File: src/rtl/tdm_demux4b_1to4_pkg.sv
// Shared definitions for the 4:1 TDM receive path: framing states and slot geometry.
package tdm_defs;
  localparam int SLOTS  = 4;
  localparam int SLOT_W = 2;

  typedef enum logic [1:0] {
    ST_IDLE = 2'd0,
    ST_HUNT = 2'd1,
    ST_RUN  = 2'd2
  } state_t;
endpackage

File: src/rtl/tdm_demux4b_1to4_slot_ctr.sv
// Modulo-4 slot counter. Priority: rst, clr, load1, inc. Wraps 3 -> 0 on inc.
module slot_ctr_mod4
  import tdm_defs::*;
(
  input  logic              clk,
  input  logic              rst,
  input  logic              clr,
  input  logic              load1,
  input  logic              inc,
  output logic [SLOT_W-1:0] count
);

  always_ff @(posedge clk) begin
    if (rst || clr) begin
      count <= '0;
    end else if (load1) begin
      count <= SLOT_W'(1);
    end else if (inc) begin
      count <= count + SLOT_W'(1);
    end
  end

endmodule

File: src/rtl/tdm_demux4b_1to4.sv
// 1:4 TDM demux: routes beats into shadow lanes and publishes all four lanes on one edge
// once the slot-3 beat arrives (1 clk latency). No backpressure: every valid beat is consumed.
module tdm_demux4b_1to4
  import tdm_defs::*;
#(
  parameter int WIDTH = 4
) (
  input  logic              clk,
  input  logic              rst,
  input  logic              enable,
  input  logic [WIDTH-1:0]  din,
  input  logic              din_valid,
  input  logic              frame_sync,
  output logic [WIDTH-1:0]  out_a,
  output logic [WIDTH-1:0]  out_b,
  output logic [WIDTH-1:0]  out_c,
  output logic [WIDTH-1:0]  out_d,
  output logic              out_valid,
  output logic              frame_done,
  output logic              sync_err,
  output logic [SLOT_W-1:0] slot
);

  state_t           state, state_nxt;
  logic [WIDTH-1:0] shadow0, shadow1, shadow2;

  logic take_sync, take_beat, publish, err;
  logic ctr_clr, ctr_load1, ctr_inc;

  slot_ctr_mod4 u_slot_ctr (
    .clk   (clk),
    .rst   (rst),
    .clr   (ctr_clr),
    .load1 (ctr_load1),
    .inc   (ctr_inc),
    .count (slot)
  );

  always_ff @(posedge clk) begin
    if (rst) begin
      state <= ST_IDLE;
    end else begin
      state <= state_nxt;
    end
  end

  always_comb begin
    state_nxt = state;
    if (!enable) begin
      state_nxt = ST_IDLE;
    end else begin
      case (state)
        ST_IDLE: state_nxt = ST_HUNT;
        ST_HUNT: if (din_valid && frame_sync) state_nxt = ST_RUN;
        ST_RUN:  state_nxt = ST_RUN;
        default: state_nxt = ST_IDLE;
      endcase
    end
  end

  // A sync beat mid-frame restarts the frame: it becomes slot 0 and the partial frame is dropped.
  always_comb begin
    take_sync = 1'b0;
    take_beat = 1'b0;
    publish   = 1'b0;
    err       = 1'b0;
    ctr_clr   = 1'b0;
    ctr_load1 = 1'b0;
    ctr_inc   = 1'b0;
    if (!enable) begin
      ctr_clr = 1'b1;
    end else begin
      case (state)
        ST_HUNT: begin
          if (din_valid && frame_sync) begin
            take_sync = 1'b1;
            ctr_load1 = 1'b1;
          end
        end
        ST_RUN: begin
          if (din_valid) begin
            if (frame_sync && slot != '0) begin
              err       = 1'b1;
              take_sync = 1'b1;
              ctr_load1 = 1'b1;
            end else begin
              ctr_inc = 1'b1;
              if (slot == SLOT_W'(SLOTS - 1)) publish = 1'b1;
              else                            take_beat = 1'b1;
            end
          end
        end
        default: ctr_clr = 1'b1;
      endcase
    end
  end

  always_ff @(posedge clk) begin
    if (rst) begin
      shadow0 <= '0;
      shadow1 <= '0;
      shadow2 <= '0;
    end else if (take_sync) begin
      shadow0 <= din;
    end else if (take_beat) begin
      case (slot)
        2'd0:    shadow0 <= din;
        2'd1:    shadow1 <= din;
        default: shadow2 <= din;
      endcase
    end
  end

  always_ff @(posedge clk) begin
    if (rst) begin
      out_a      <= '0;
      out_b      <= '0;
      out_c      <= '0;
      out_d      <= '0;
      out_valid  <= 1'b0;
      frame_done <= 1'b0;
      sync_err   <= 1'b0;
    end else begin
      frame_done <= publish;
      sync_err   <= err;
      if (publish) begin
        out_a     <= shadow0;
        out_b     <= shadow1;
        out_c     <= shadow2;
        out_d     <= din;
        out_valid <= 1'b1;
      end else if (!enable || state == ST_IDLE) begin
        out_valid <= 1'b0;
      end
    end
  end

endmodule

File: config.mk
export PLATFORM = asap7
export DESIGN_NAME = tdm_demux4b_1to4
export DESIGN_NICKNAME = d
export VERILOG_FILES = /design/src/rtl/tdm_demux4b_1to4_pkg.sv /design/src/rtl/tdm_demux4b_1to4_slot_ctr.sv /design/src/rtl/tdm_demux4b_1to4.sv
export SDC_FILE = /design/constraint.sdc
export NUM_CORES = 1
export LEC_CHECK = 0
export ABC_AREA = 1
export BUFFER_PORTS_ARGS = -buffer_cell BUFx2_ASAP7_75t_R
export CAP_MARGIN = 20
export CORE_MARGIN = 0.5
export CORE_UTILIZATION = 49
export CORNER = TC
export CTS_CLUSTER_DIAMETER = 50
export DETAILED_ROUTE_END_ITERATION = 12
export GPL_TIMING_DRIVEN = 0
export HOLD_SLACK_MARGIN = 2.0
export MAX_ROUTING_LAYER = M5
export PLACE_DENSITY_LB_ADDON = 0.05
export SYNTH_ARGS = -nofsm -noshare
export SYNTH_HDL_FRONTEND = slang
export SYNTH_HIERARCHICAL = 1
export SYNTH_MINIMUM_KEEP_SIZE = 0
export SYNTH_SLANG_ARGS = --single-unit
export TNS_END_PERCENT = 10
File: constraint.sdc
# times in ps, capacitances in fF
create_clock -name clk -period 280 [get_ports clk]
set_clock_uncertainty 20 [all_clocks]
set_input_delay 56 -clock clk [delete_from_list [all_inputs] [get_ports clk]]
set_output_delay 56 -clock clk [all_outputs]
set_load 2 [all_outputs]
# Word-level counts from Yosys, hierarchy flattened
# Cells that the tools add are included.
# word_totals
register_bits	35
in_bits	9
output_inout_bits	21
# classes
addsub	1
eq_ne	5
muxes	30
n_bitwise	4
reduce_logical	20
# op_table
cell	n
two-way mux 1 bit	24
two-way mux 4 bit	3
nonzero test 2 bit	5
OR reduction 2 bit	4
case mux 2 bit (3 select lines)	1
AND reduction 3 bit	2
equality test 2 x 1 -> 1 bit (second input constant)	2
equality test 2 bit (second input constant)	2
zero test 2 bit	2
NOT 1 bit	4
OR reduction 3 bit	1
adder 2 x 1 -> 2 bit (second input constant)	1
logical AND 1 bit	2
logical OR 1 bit	2
two-way mux 2 bit	1
inequality test 2 bit (second input constant)	1
case mux 1 bit (2 select lines)	1
AND reduction 2 bit	1
zero test 1 bit	1

# Logic depth before layout (Yosys ltp)
# Gate-level depths: netlist of run 1.
# depth
ltp_word	8
ltp_mapped	8

# Cells and area by module
# The synthesis of run 1 kept the hierarchy.
# modules_own_cells
module	instances	cells_per_inst	area_each_um2	seq_area_each_um2
tdm_demux4b_1to4	1	204	27.279	9.623
slot_ctr_mod4	1	14	1.735	0.583

# Worst setup path before layout of run 1
# No wires, ideal clock.
# synth_path
path_type	register -> register
start	register u_slot_ctr.count[0]
end	register u_slot_ctr.count[1]
setup_time_ps	21.2
arrival_ps	231.1
required_ps	238.8
path_slack_ps	7.8
path_stages_with_launch	9
path_buffers	1
period_less_slack_ps	272.2
cell_sequence	DFFHQNx1 INVx2 OAI21x1 NAND3x2 INVx5 BUFx12f INVx1 NOR3x1 NOR3x1
# synth_between
word_cells_on_any_way	12
# synth_lines
item	line_no	rtl
start: declaration	tdm_demux4b_1to4_slot_ctr.sv:10	output logic [SLOT_W-1:0] count
start signal: assignment	tdm_demux4b_1to4_slot_ctr.sv:19	count <= count + SLOT_W'(1);
nonzero test 2 bit	tdm_demux4b_1to4.sv:82	if (frame_sync && slot != '0) begin
logical AND 1 bit	tdm_demux4b_1to4.sv:82	
two-way mux 1 bit	tdm_demux4b_1to4.sv:82	
two-way mux 1 bit	tdm_demux4b_1to4.sv:81	if (din_valid) begin
two-way mux 1 bit	tdm_demux4b_1to4.sv:73	case (state)
two-way mux 1 bit	tdm_demux4b_1to4.sv:70	if (!enable) begin
net ctr_inc	tdm_demux4b_1to4.sv:28	logic ctr_clr, ctr_load1, ctr_inc;
# The timed path passes the listed nets, and every way through them passes these cells.
# A chain may end at the register's enable or synchronous reset.

# Worst setup path in the final report of run 1
# layout_path
start	register u_slot_ctr.count[0]
end	register out_d[1]
# layout_between
elab_chain_len	6
word_cells_on_any_way	8
# layout_lines
item	line_no	rtl
equality test 2 bit or nonzero test 2 bit (tied branches)	tdm_demux4b_1to4.sv:88, tdm_demux4b_1to4.sv:82	
two-way mux 1 bit or logical AND 1 bit (tied branches)	tdm_demux4b_1to4.sv:88, tdm_demux4b_1to4.sv:82	
two-way mux 1 bit (*)	tdm_demux4b_1to4.sv:82	
two-way mux 1 bit (*)	tdm_demux4b_1to4.sv:81	
two-way mux 1 bit (*)	tdm_demux4b_1to4.sv:73	
two-way mux 1 bit (*)	tdm_demux4b_1to4.sv:70	
end signal: assignment	tdm_demux4b_1to4.sv:130	out_d <= din;
end: declaration	tdm_demux4b_1to4.sv:17	output logic [WIDTH-1:0] out_d,
# Every way passes the cells marked *; elsewhere a longest branch is shown, timed or not.

==> flow_metrics.py, run 1 <==
metrics = {
    "clocking": {
        "clk_pin_slew_worst_paths_ps": 33,
        "numCtsBuffers": 5,
        "clockBufferDepth": 2,
        "cts_tree": "built",
        "root_buffer": "BUFx2",
        "clk_latency_ps": 51,
        "h-tree-depth": 2,
        "cts_resized": 0,
        "clock_sinks": 35,
        "cts_hold_buf": 0,
    },
    "power_and_ir_drop": {
        "p_switching_mw": 0.0618,
        "pwr-share-comb_pct": 7.2,
        "power.density_mw_per_mm2": 7570,
        "ir_worst_vdd_uv": 2370,
        "leakagePower_nw": 31.0,
        "internal_power_mw": 0.193,
        "swShare_pct": 24.2,
        "clockPowerShare_pct": 34.7,
        "seq_power_share_pct": 58.1,
    },
    "sta": {
        "fmax_mhz": 3720,
        "whs_ps": 9.87,
        "tightest_slew_ps": 69.0,
        "final_hold_viol_count": 0,
        "slew_viol_final": 0,
        "relSlewSlack_pct": 78.4,
        "finalSetupViolations": 0,
        "finalCriticalPeriod_ps": 269,
        "layout_setup_ws_ps": 10.9,
        "period_share_pct": 96.1,
        "rsz0062_at_grt": "false",
    },
    "routing": {
        "num_vias": 1799,
        "avgRoutedWirePerCell_um": 1.40,
        "drc": 0,
        "routed_wl_um": 438,
        "dr.pass1.iters": 2,
        "vias_per_cell": 5.75,
        "drt_iter0_markers": 10,
        "ant_nets": 0,
    },
    "logic_synthesis": {
        "syn_nets": 227,
        "synthTopCellsByArea": "DFFHQNx1 35%, NAND3x1 16%, AOI21x1 13%, OAI21x1 12%, INVx1 6.6%",
        "netlist_instances": 218,
        "ys_types": 23,
        "yosysWarnings": 33,
        "synth-seq-cells": 35,
        "syn_area_per_cell_um2": 0.133,
        "synth-seq-area-share_pct": 35.2,
        "synth_top_area_share_pct": 35.2,
        "yosysTopAreaCell": "DFFHQNx1",
        "syn_area_um2": 29.0,
    },
    "worst_setup_path": {
        "crit_family": "buffers and inverters",
        "cp_slowest_stage_delay_ps": 62,
        "r2r_slack_ps": 11,
        "path_buf_inv": 4,
        "critPathSlowestCell": "DFFHQNx1",
        "cp_common_cell": "INVx2",
        "critPathRequiredTime_ps": 297,
        "arrival_ps": 286,
        "critical_path_class": "reg -> reg",
        "crit_chain": "INVx2 > AND2x2 > BUFx6f > INVx2 > BUFx3 > OAI21x1 > AOI21x1",
        "crit_path_end_kind": "flip-flop",
        "start_kind": "flip-flop",
        "crit_path_max_fanout": 10,
    },
    "placement": {
        "place_inst": 299,
        "dpl_worst_slack_ps": -6.50,
        "numPortBuffers": 25,
        "dp_hpwl_um": 326,
        "gp_congestion": 0.523,
    },
    "die": {
        "core_um2": 57.6,
        "ios": 30,
        "chipHeight_um": 8.69,
        "dieArea_um2": 75.6,
        "start_util_pct": 50.4,
        "std_cell_rows": 28,
        "die_w_um": 8.69,
    },
    "outcome": {
        "status": "completed",
    },
    "layout": {
        "area_delta_synth_final_pct": 16.2,
        "instances_no_fill": 313,
        "finish.net_count": 265,
        "final_core_util_pct": 58.6,
        "num-fill-cells": 346,
        "num_antenna_cells": 0,
        "layout-drive-gt1-share_pct": 26.1,
    },
    "grt": {
        "grt_pass1_wl_um": 724,
        "grt-ovfl-total": 0,
        "grt_util_all_layers_pct": 9.88,
        "grt_pass1_vias": 1648,
        "grt_max_degree": 13,
    },
    "run": {
        "cap_violations": 0,
    },
    "min_path": {
        "hp-class": "in -> reg",
    },
}
-- cell families after synthesis --
| group | synth area share (%) |
|---|---|
| buffers and inverters | 13.5 |
| xor gates and xnor gates | 0.553 |
| and+or+nand+nor | 24.4 |
| DFF | 35.2 |
| AOI/OAI and AO/OA | 26.3 |
-- repair_timing --
| action | in CTS | in global routing |
|---|---|---|
| setup buffers | 2 | 4 |
| pin swaps | 0 | 1 |
| endpoints found under the setup margin | 9 | 3 |
-- synth_stat cells (all sizes together) --
library cell and count:
NOR3 2, AND2 3, DFFHQN 35, AO21 2
OA211 2, NOR2 7, AND4 1, OAI21 30
INV 49, NAND2 9, NAND3 30, BUF 15
XOR2 1, AOI21 32
-- cells in the final DEF (no fill, tap or decap), types with 2 or more instances in the layout --
| cell | n |
|---|---|
| AND2x2 | 3 |
| OAI21x1 | 30 |
| AOI21x1 | 32 |
| INVx1 | 44 |
| OA211x2 | 2 |
| BUFx12f | 2 |
| DFFHQNx1 | 35 |
| AO21x1 | 2 |
| NOR2x1 | 6 |
| NOR3x1 | 2 |
| INVx2 | 2 |
| BUFx3 | 9 |
| INVx3 | 2 |
| BUFx2 | 40 |
| NAND3x1 | 29 |
| NAND2x1 | 9 |
-- metal layers --
| metal | global-route usage [%] | up-vias | routed length (um) |
|---|---|---|---|
| M7 | - | - | 0 |
| M1 | - | 766 | - |
| M5 | 2.94 | 0 | 12 |
| M2 | 18.7 | 955 | 205 |
| M3 | 13.6 | 59 | 201 |
| M6 | - | 0 | 0 |
| M4 | 2.17 | 19 | 19 |
-- flip-flops by register name, summed over array words and instances, names as in the netlist, 2 cells and up --
name              flops
out_a                 4
out_b                 4
out_c                 4
out_d                 4
shadow0               4
shadow1               4
shadow2               4
state                 2
u_slot_ctr/count      2
-- path summary, 6_finish.rpt --
check,from,depth (start not counted),to
min reg2reg,out_b[2]$_SDFFE_PP0P_,3,out_b[2]$_SDFFE_PP0P_
min,din[3],3,shadow0[3]$_SDFFE_PP0P_
max,u_slot_ctr/count[0]$_SDFFE_PP0P_,7,out_d[1]$_SDFFE_PP0P_
max reg2reg,u_slot_ctr/count[0]$_SDFFE_PP0P_,7,out_d[1]$_SDFFE_PP0P_
-- layout make-up --
type                    count  area [um2]  area share, %
clock buffers               8       0.714           2.12
plain buffers              15        1.63           4.84
inverters                  49        2.29           6.79
well taps                  56        1.63           4.84
multi-input cells         119        14.9           44.2
repair buffers             31        2.35           6.96
flip-flops and latches     35        10.2           30.3
-- worst min-delay path: stages --
cell and delay [ps]:
BUFx2 22, OAI21x1 10, AOI21x1 9
-- per-stage QoR --
step | power (mW) | setup TNS, ps | area, um2
after global routing | 0.261 | 0 | 33.7
after detailed placement | 0.173 | -10.6 | 32.5
after floorplan | 0.169 | 0 | 29.0
final | 0.255 | 0 | 33.7
after CTS | 0.257 | 0 | 33.4
after global placement | 0.173 | -11.4 | 32.5
-- power by group through the flow --
| stage | sequential [mW] | combinational (mW) | clock (mW) |
|---|---|---|---|
| floorplan | 0.155 | 0.0144 | 0 |
| global placement | 0.155 | 0.0176 | 0 |
| detailed placement | 0.155 | 0.0177 | 0 |
| CTS | 0.148 | 0.0182 | 0.0902 |
| global route | 0.148 | 0.0193 | 0.0934 |
| finish | 0.148 | 0.0184 | 0.0886 |
(Power assumes the default switching activity.)
==> run 2: changes to the inputs <==
--- a/config.mk
+++ b/config.mk
@@ -16,7 +16,7 @@
 export GPL_TIMING_DRIVEN = 0
 export HOLD_SLACK_MARGIN = 2.0
 export MAX_ROUTING_LAYER = M5
-export PLACE_DENSITY_LB_ADDON = 0.05
+export PLACE_DENSITY = 0.71
 export SYNTH_ARGS = -nofsm -noshare
 export SYNTH_HDL_FRONTEND = slang
 export SYNTH_HIERARCHICAL = 1
==> run 2 against run 1 <==
  * Sequential power about the same
  * Cell area rose by 1.8%
  * Non-clock buffer count up 10
  * Final cell count rose by 2.6%
  * Power is 8.4% lower
  * Clock power down 25%
  * Largest cell class unchanged
  * Largest power group unchanged
==> flow_metrics.py, run 2 (synthesized netlist as in run 1, its figures left out) <==
metrics = {
    "placement": {
        "place_area_um2": 32.5,
        "gp_congestion": 0.527,
        "dpl_worst_slack_ps": -10.1,
        "numPortBuffers": 25,
        "dp_hpwl_um": 322,
    },
    "routing": {
        "drc": 0,
        "avgRoutedWirePerCell_um": 1.35,
        "ant_nets": 0,
        "vias_per_cell": 5.63,
        "routed_wl_um": 433,
        "dr.pass1.iters": 2,
        "drt_iter0_markers": 15,
        "num_vias": 1808,
    },
    "power_and_ir_drop": {
        "leakagePower_nw": 32.5,
        "ir_worst_vdd_uv": 1900,
        "power.density_mw_per_mm2": 6810,
    },
    "die": {
        "die_w_um": 8.69,
        "dieArea_um2": 75.6,
        "start_util_pct": 50.4,
        "std_cell_rows": 28,
        "chipHeight_um": 8.69,
        "core_um2": 57.6,
        "ios": 30,
    },
    "layout": {
        "layout-drive-gt1-share_pct": 28.3,
        "finish.net_count": 275,
        "num_antenna_cells": 0,
        "final_cell_mix": "44 x INVx1, 39 x BUFx2, 35 x DFFHQNx1",
        "area_delta_synth_final_pct": 18.2,
        "num-fill-cells": 311,
        "layout_commonest_cell": "INVx1",
        "final_core_util_pct": 59.6,
        "final_area_um2": 34.3,
    },
    "clocking": {
        "h-tree-depth": 2,
        "cts_tree": "built",
        "clockBufferDepth": 2,
        "clock_sinks": 35,
        "numCtsBuffers": 5,
        "clk_latency_ps": 50,
        "clk_pin_slew_worst_paths_ps": 30,
        "cts_hold_buf": 0,
        "root_buffer": "BUFx2",
    },
    "worst_setup_path": {
        "critical_path_class": "reg -> reg",
        "r2r_start": "u_slot_ctr/count[0]$_SDFFE_PP0P_",
        "r2r_slack_ps": 11,
        "arrival_ps": 285,
        "cp_slowest_stage_delay_ps": 62,
        "r2r-end": "out_c[0]$_SDFFE_PP0P_",
        "critPathSlowestCell": "DFFHQNx1",
        "cp_common_cell": "INVx2",
        "worstRegToRegCells": 7,
        "crit_path_max_fanout": 10,
        "start_kind": "flip-flop",
        "critPathRequiredTime_ps": 296,
        "crit_chain": "INVx2 > AND2x2 > BUFx6f > INVx2 > BUFx3 > OAI21x1 > AOI21x1",
        "crit_path_end_kind": "flip-flop",
    },
    "sta": {
        "rsz0062_at_grt": "false",
        "fmax_mhz": 3720,
        "period_share_pct": 96.1,
        "layout_setup_ws_ps": 10.9,
        "finalSetupViolations": 0,
        "fin_tns_setup_ps": 0,
        "tightest_slew_ps": 67.9,
        "relSlewSlack_pct": 78.8,
        "slew_viol_final": 0,
        "finalCriticalPeriod_ps": 269,
        "final_hold_viol_count": 0,
    },
    "min_path": {
        "hold_path_depth": 3,
        "hp-class": "in -> reg",
        "min_from": "din[3]",
        "min_to": "shadow0[3]$_SDFFE_PP0P_",
    },
    "grt": {
        "grt_pass1_wl_um": 730,
        "grt-ovfl-total": 0,
        "grt_max_degree": 13,
        "grt_util_all_layers_pct": 9.83,
        "grt_pass1_vias": 1676,
    },
    "outcome": {
        "status": "completed",
    },
    "run": {
        "cap_violations": 0,
    },
}
run 2: changes by cell type in the layout (fill, tap and decap cells not counted), sizes merged:
cell,previous run,this run
BUF,54,62
run 2: worst max-delay path: cells and delay by family, from the launching register on:
family	cells	cell delay, ps
AO/OA/AOI/OAI	2	28
buffers and inverters	4	109
flip-flops	1	62
AND/OR/NAND/NOR	1	27
run 2: area by class of cell:
cell class	count	area (um2)	share of cell area [%]
Timing Repair Buffer	41	3.22	9.39
Buffer	15	1.63	4.76
Inverter	49	2.29	6.67
Clock buffer	6	0.437	1.27
Multi-Input combinational cell	119	14.9	43.4
Tap cell	56	1.63	4.76
Sequential cell	35	10.2	29.7
run 2: worst max path at each step:
| stage | start | endpoint |
|---|---|---|
| floorplan | u_slot_ctr/count[0]$_SDFFE_PP0P_ | u_slot_ctr/count[1]$_SDFFE_PP0P_ |
| global placement | u_slot_ctr/count[0]$_SDFFE_PP0P_ | u_slot_ctr/count[1]$_SDFFE_PP0P_ |
| finish | u_slot_ctr/count[0]$_SDFFE_PP0P_ | out_c[0]$_SDFFE_PP0P_ |
| global route | u_slot_ctr/count[0]$_SDFFE_PP0P_ | out_c[0]$_SDFFE_PP0P_ |
| detailed placement | u_slot_ctr/count[0]$_SDFFE_PP0P_ | u_slot_ctr/count[1]$_SDFFE_PP0P_ |
| CTS | u_slot_ctr/count[1]$_SDFFE_PP0P_ | u_slot_ctr/count[1]$_SDFFE_PP0P_ |
run 2: what timing repair did:
item                                    CTS  global route
resized for setup                         0             0
pin swaps                                 0             1
setup buffers                             3            13
endpoints found under the setup margin   10             8
run 2: metrics by stage:
stage	instances	total power, mW	hold slack (ps)
after floorplan	218	0.169	44.9
after global placement	299	0.172	42.7
after detailed placement	299	0.172	43.3
after CTS	308	0.234	9.58
after global routing	321	0.240	8.09
final	321	0.234	11.3
run 2: layer usage:
metal	up-vias	track usage, %	wire (um)
M7	-	-	0
M6	0	-	0
M5	0	2.83	14
M4	23	2.28	17
M3	52	14.6	216
M2	949	17.4	184
M1	784	-	-
run 2: where the power goes:
group | switching, mW | internal, mW | leakage [nW]
clock network | 0.0444 | 0.0219 | 0.409
logic | 0.0128 | 0.00636 | 24.4
registers | 0.000476 | 0.148 | 7.66
==> run 3: changes to the inputs <==
--- a/config.mk
+++ b/config.mk
@@ -16,7 +16,7 @@
 export GPL_TIMING_DRIVEN = 0
 export HOLD_SLACK_MARGIN = 2.0
 export MAX_ROUTING_LAYER = M5
-export PLACE_DENSITY = 0.71
+export PLACE_DENSITY = 0.74
 export SYNTH_ARGS = -nofsm -noshare
 export SYNTH_HDL_FRONTEND = slang
 export SYNTH_HIERARCHICAL = 1
==> constraint.sdc (replaced) <==
# times in ps, capacitances in fF
create_clock -name clk -period 220 [get_ports clk]
set_clock_uncertainty 20 [all_clocks]
set_input_delay 44 -clock clk [delete_from_list [all_inputs] [get_ports clk]]
set_output_delay 44 -clock clk [all_outputs]
set_load 2 [all_outputs]
==> run 3 against run 2 <==
  * The run now ends with setup timing unresolved
  * Power rose by 29%
  * Sequential share of layout area fell by 2.0 points
  * Cell area up 7.4%
  * Global-route usage rose by 1.3 points
  * Setup slack got worse by 32 ps
  * Wire length up 9.9%
  * Non-clock buffer count increased by 11
  * Fmax increased by 12%
  * First-iteration DRC count is 120% higher
  * Flip-flop and latch count is the same
  * Critical endpoint is now u_slot_ctr/count[0]$_SDFFE_PP0P_
  * Largest cell class unchanged
  * Largest power group unchanged
==> flow_metrics.py, run 3 (synthesized netlist as in run 1, its figures left out) <==
metrics = {
    "sta": {
        "tightest_slew_ps": 68.2,
        "finalCriticalPeriod_ps": 241,
        "relSlewSlack_pct": 78.7,
        "fmax_mhz": 4140,
        "fin_tns_setup_ps": -576,
        "final_hold_viol_count": 0,
        "rsz0062_at_grt": "true",
        "slew_viol_final": 0,
        "finalSetupViolations": 34,
        "layout_setup_ws_ps": -21.3,
        "period_share_pct": 110,
    },
    "routing": {
        "avgRoutedWirePerCell_um": 1.43,
        "drc": 0,
        "drt_iter0_markers": 33,
        "routed_wl_um": 476,
        "dr.pass1.iters": 4,
        "vias_per_cell": 5.70,
        "ant_nets": 0,
        "num_vias": 1894,
    },
    "power_and_ir_drop": {
        "ir_worst_vdd_uv": 2340,
        "power.density_mw_per_mm2": 8200,
        "leakagePower_nw": 38.4,
    },
    "clocking": {
        "clk_latency_ps": 50,
        "clockBufferDepth": 2,
        "cts_tree": "built",
        "clock_sinks": 35,
        "root_buffer": "BUFx2",
        "h-tree-depth": 2,
        "clk_pin_slew_worst_paths_ps": 30,
        "numCtsBuffers": 5,
    },
    "worst_setup_path": {
        "worstRegToRegCells": 7,
        "critPathRequiredTime_ps": 241,
        "critical_path_class": "reg -> reg",
        "start_kind": "flip-flop",
        "crit_path_end_kind": "flip-flop",
        "arrival_ps": 263,
        "crit_path_max_fanout": 6,
    },
    "layout": {
        "layout_commonest_cell": "BUFx2",
        "instances_no_fill": 332,
        "finish.net_count": 286,
        "num_antenna_cells": 0,
        "area_delta_synth_final_pct": 26.9,
        "num-fill-cells": 313,
        "layout-drive-gt1-share_pct": 35.1,
        "final_cell_mix": "43 x BUFx2, 39 x INVx1, 35 x DFFHQNx1",
    },
    "grt": {
        "grt_util_all_layers_pct": 11.1,
        "grt-ovfl-total": 0,
        "grt_max_degree": 11,
        "grt_pass1_wl_um": 821,
        "grt_pass1_vias": 1874,
    },
    "die": {
        "chipHeight_um": 8.69,
        "std_cell_rows": 28,
        "die_w_um": 8.69,
        "core_um2": 57.6,
        "ios": 30,
        "start_util_pct": 50.4,
        "dieArea_um2": 75.6,
    },
    "placement": {
        "dp_hpwl_um": 328,
        "gp_congestion": 0.522,
        "numPortBuffers": 25,
        "place_inst": 299,
    },
    "run": {
        "cap_violations": 0,
    },
    "min_path": {
        "hp-class": "in -> reg",
        "hold_path_depth": 3,
    },
    "outcome": {
        "violations": "setup timing",
        "status": "finished, violations left",
    },
}
## run 3: worst paths after layout
kind,from,end,slack [ps]
min reg2reg,out_d[1]$_SDFFE_PP0P_,out_d[1]$_SDFFE_PP0P_,42
max reg2reg,u_slot_ctr/count[1]$_SDFFE_PP0P_,u_slot_ctr/count[0]$_SDFFE_PP0P_,-21
min,din_valid,sync_err$_SDFF_PP0_,12
max,u_slot_ctr/count[1]$_SDFFE_PP0P_,u_slot_ctr/count[0]$_SDFFE_PP0P_,-21
## run 3: area by class of cell
class / count / area [um2] / area share, %
plain buffers: 15 / 2.16 / 5.86
clock buffers: 6 / 0.437 / 1.19
inverters: 49 / 2.45 / 6.65
multi-input cells: 119 / 15.4 / 41.8
flip-flops and latches: 35 / 10.2 / 27.7
well taps: 56 / 1.63 / 4.43
repair buffers: 52 / 4.56 / 12.4
## run 3: worst max-delay path, cell delays in order, from the launching register on
cell      delay [ps]
DFFHQNx1          65
INVx3             20
OAI21x1           18
NAND3x2           27
INVx5             16
BUFx12f           22
XOR2x2            28
AOI21x1           11
## run 3: metal layers
| layer | share of wire (%) | routed length, um | track usage [%] | vias up |
|---|---|---|---|---|
| M7 | 0 | 0 | - | - |
| M6 | 0 | 0 | - | 0 |
| M5 | 2.9 | 14 | 2.77 | 0 |
| M4 | 4.4 | 21 | 2.66 | 21 |
| M3 | 52 | 246 | 17.3 | 60 |
| M2 | 41 | 195 | 18.8 | 1009 |
| M1 | - | - | - | 804 |
## run 3: stage by stage
| stage | setup slack [ps] | power (mW) | util (%) | instance area, um2 | hold slack (ps) |
|---|---|---|---|---|---|
| after floorplan | -52.2 | 0.216 | - | 29.2 | 38.8 |
| after global placement | -66.7 | 0.220 | 56.8 | 32.7 | 42.8 |
| after detailed placement | -69.9 | 0.220 | 56.8 | 32.7 | 43.3 |
| after CTS | -19.5 | 0.303 | 62.8 | 36.1 | 11.3 |
| after global routing | -30.8 | 0.308 | 64.0 | 36.8 | 10.2 |
| final | -21.3 | 0.302 | 64.0 | 36.8 | 12.3 |
## run 3: timing repair
item | CTS | global route
setup buffers | 17 | 3
endpoints found under the hold margin | 5 | 0
endpoints found under the setup margin | 34 | 34
resized for setup | 20 | 10
cloned | 1 | 1
hold buffers | 5 | 0
pin swaps | 9 | 9
## run 3: power breakdown
group	internal [mW]	switching [mW]	total [mW]	leakage, nW
registers	0.188	0.000639	0.189	7.66
clock network	0.0279	0.0569	0.0847	0.409
logic	0.0105	0.0180	0.0286	30.4
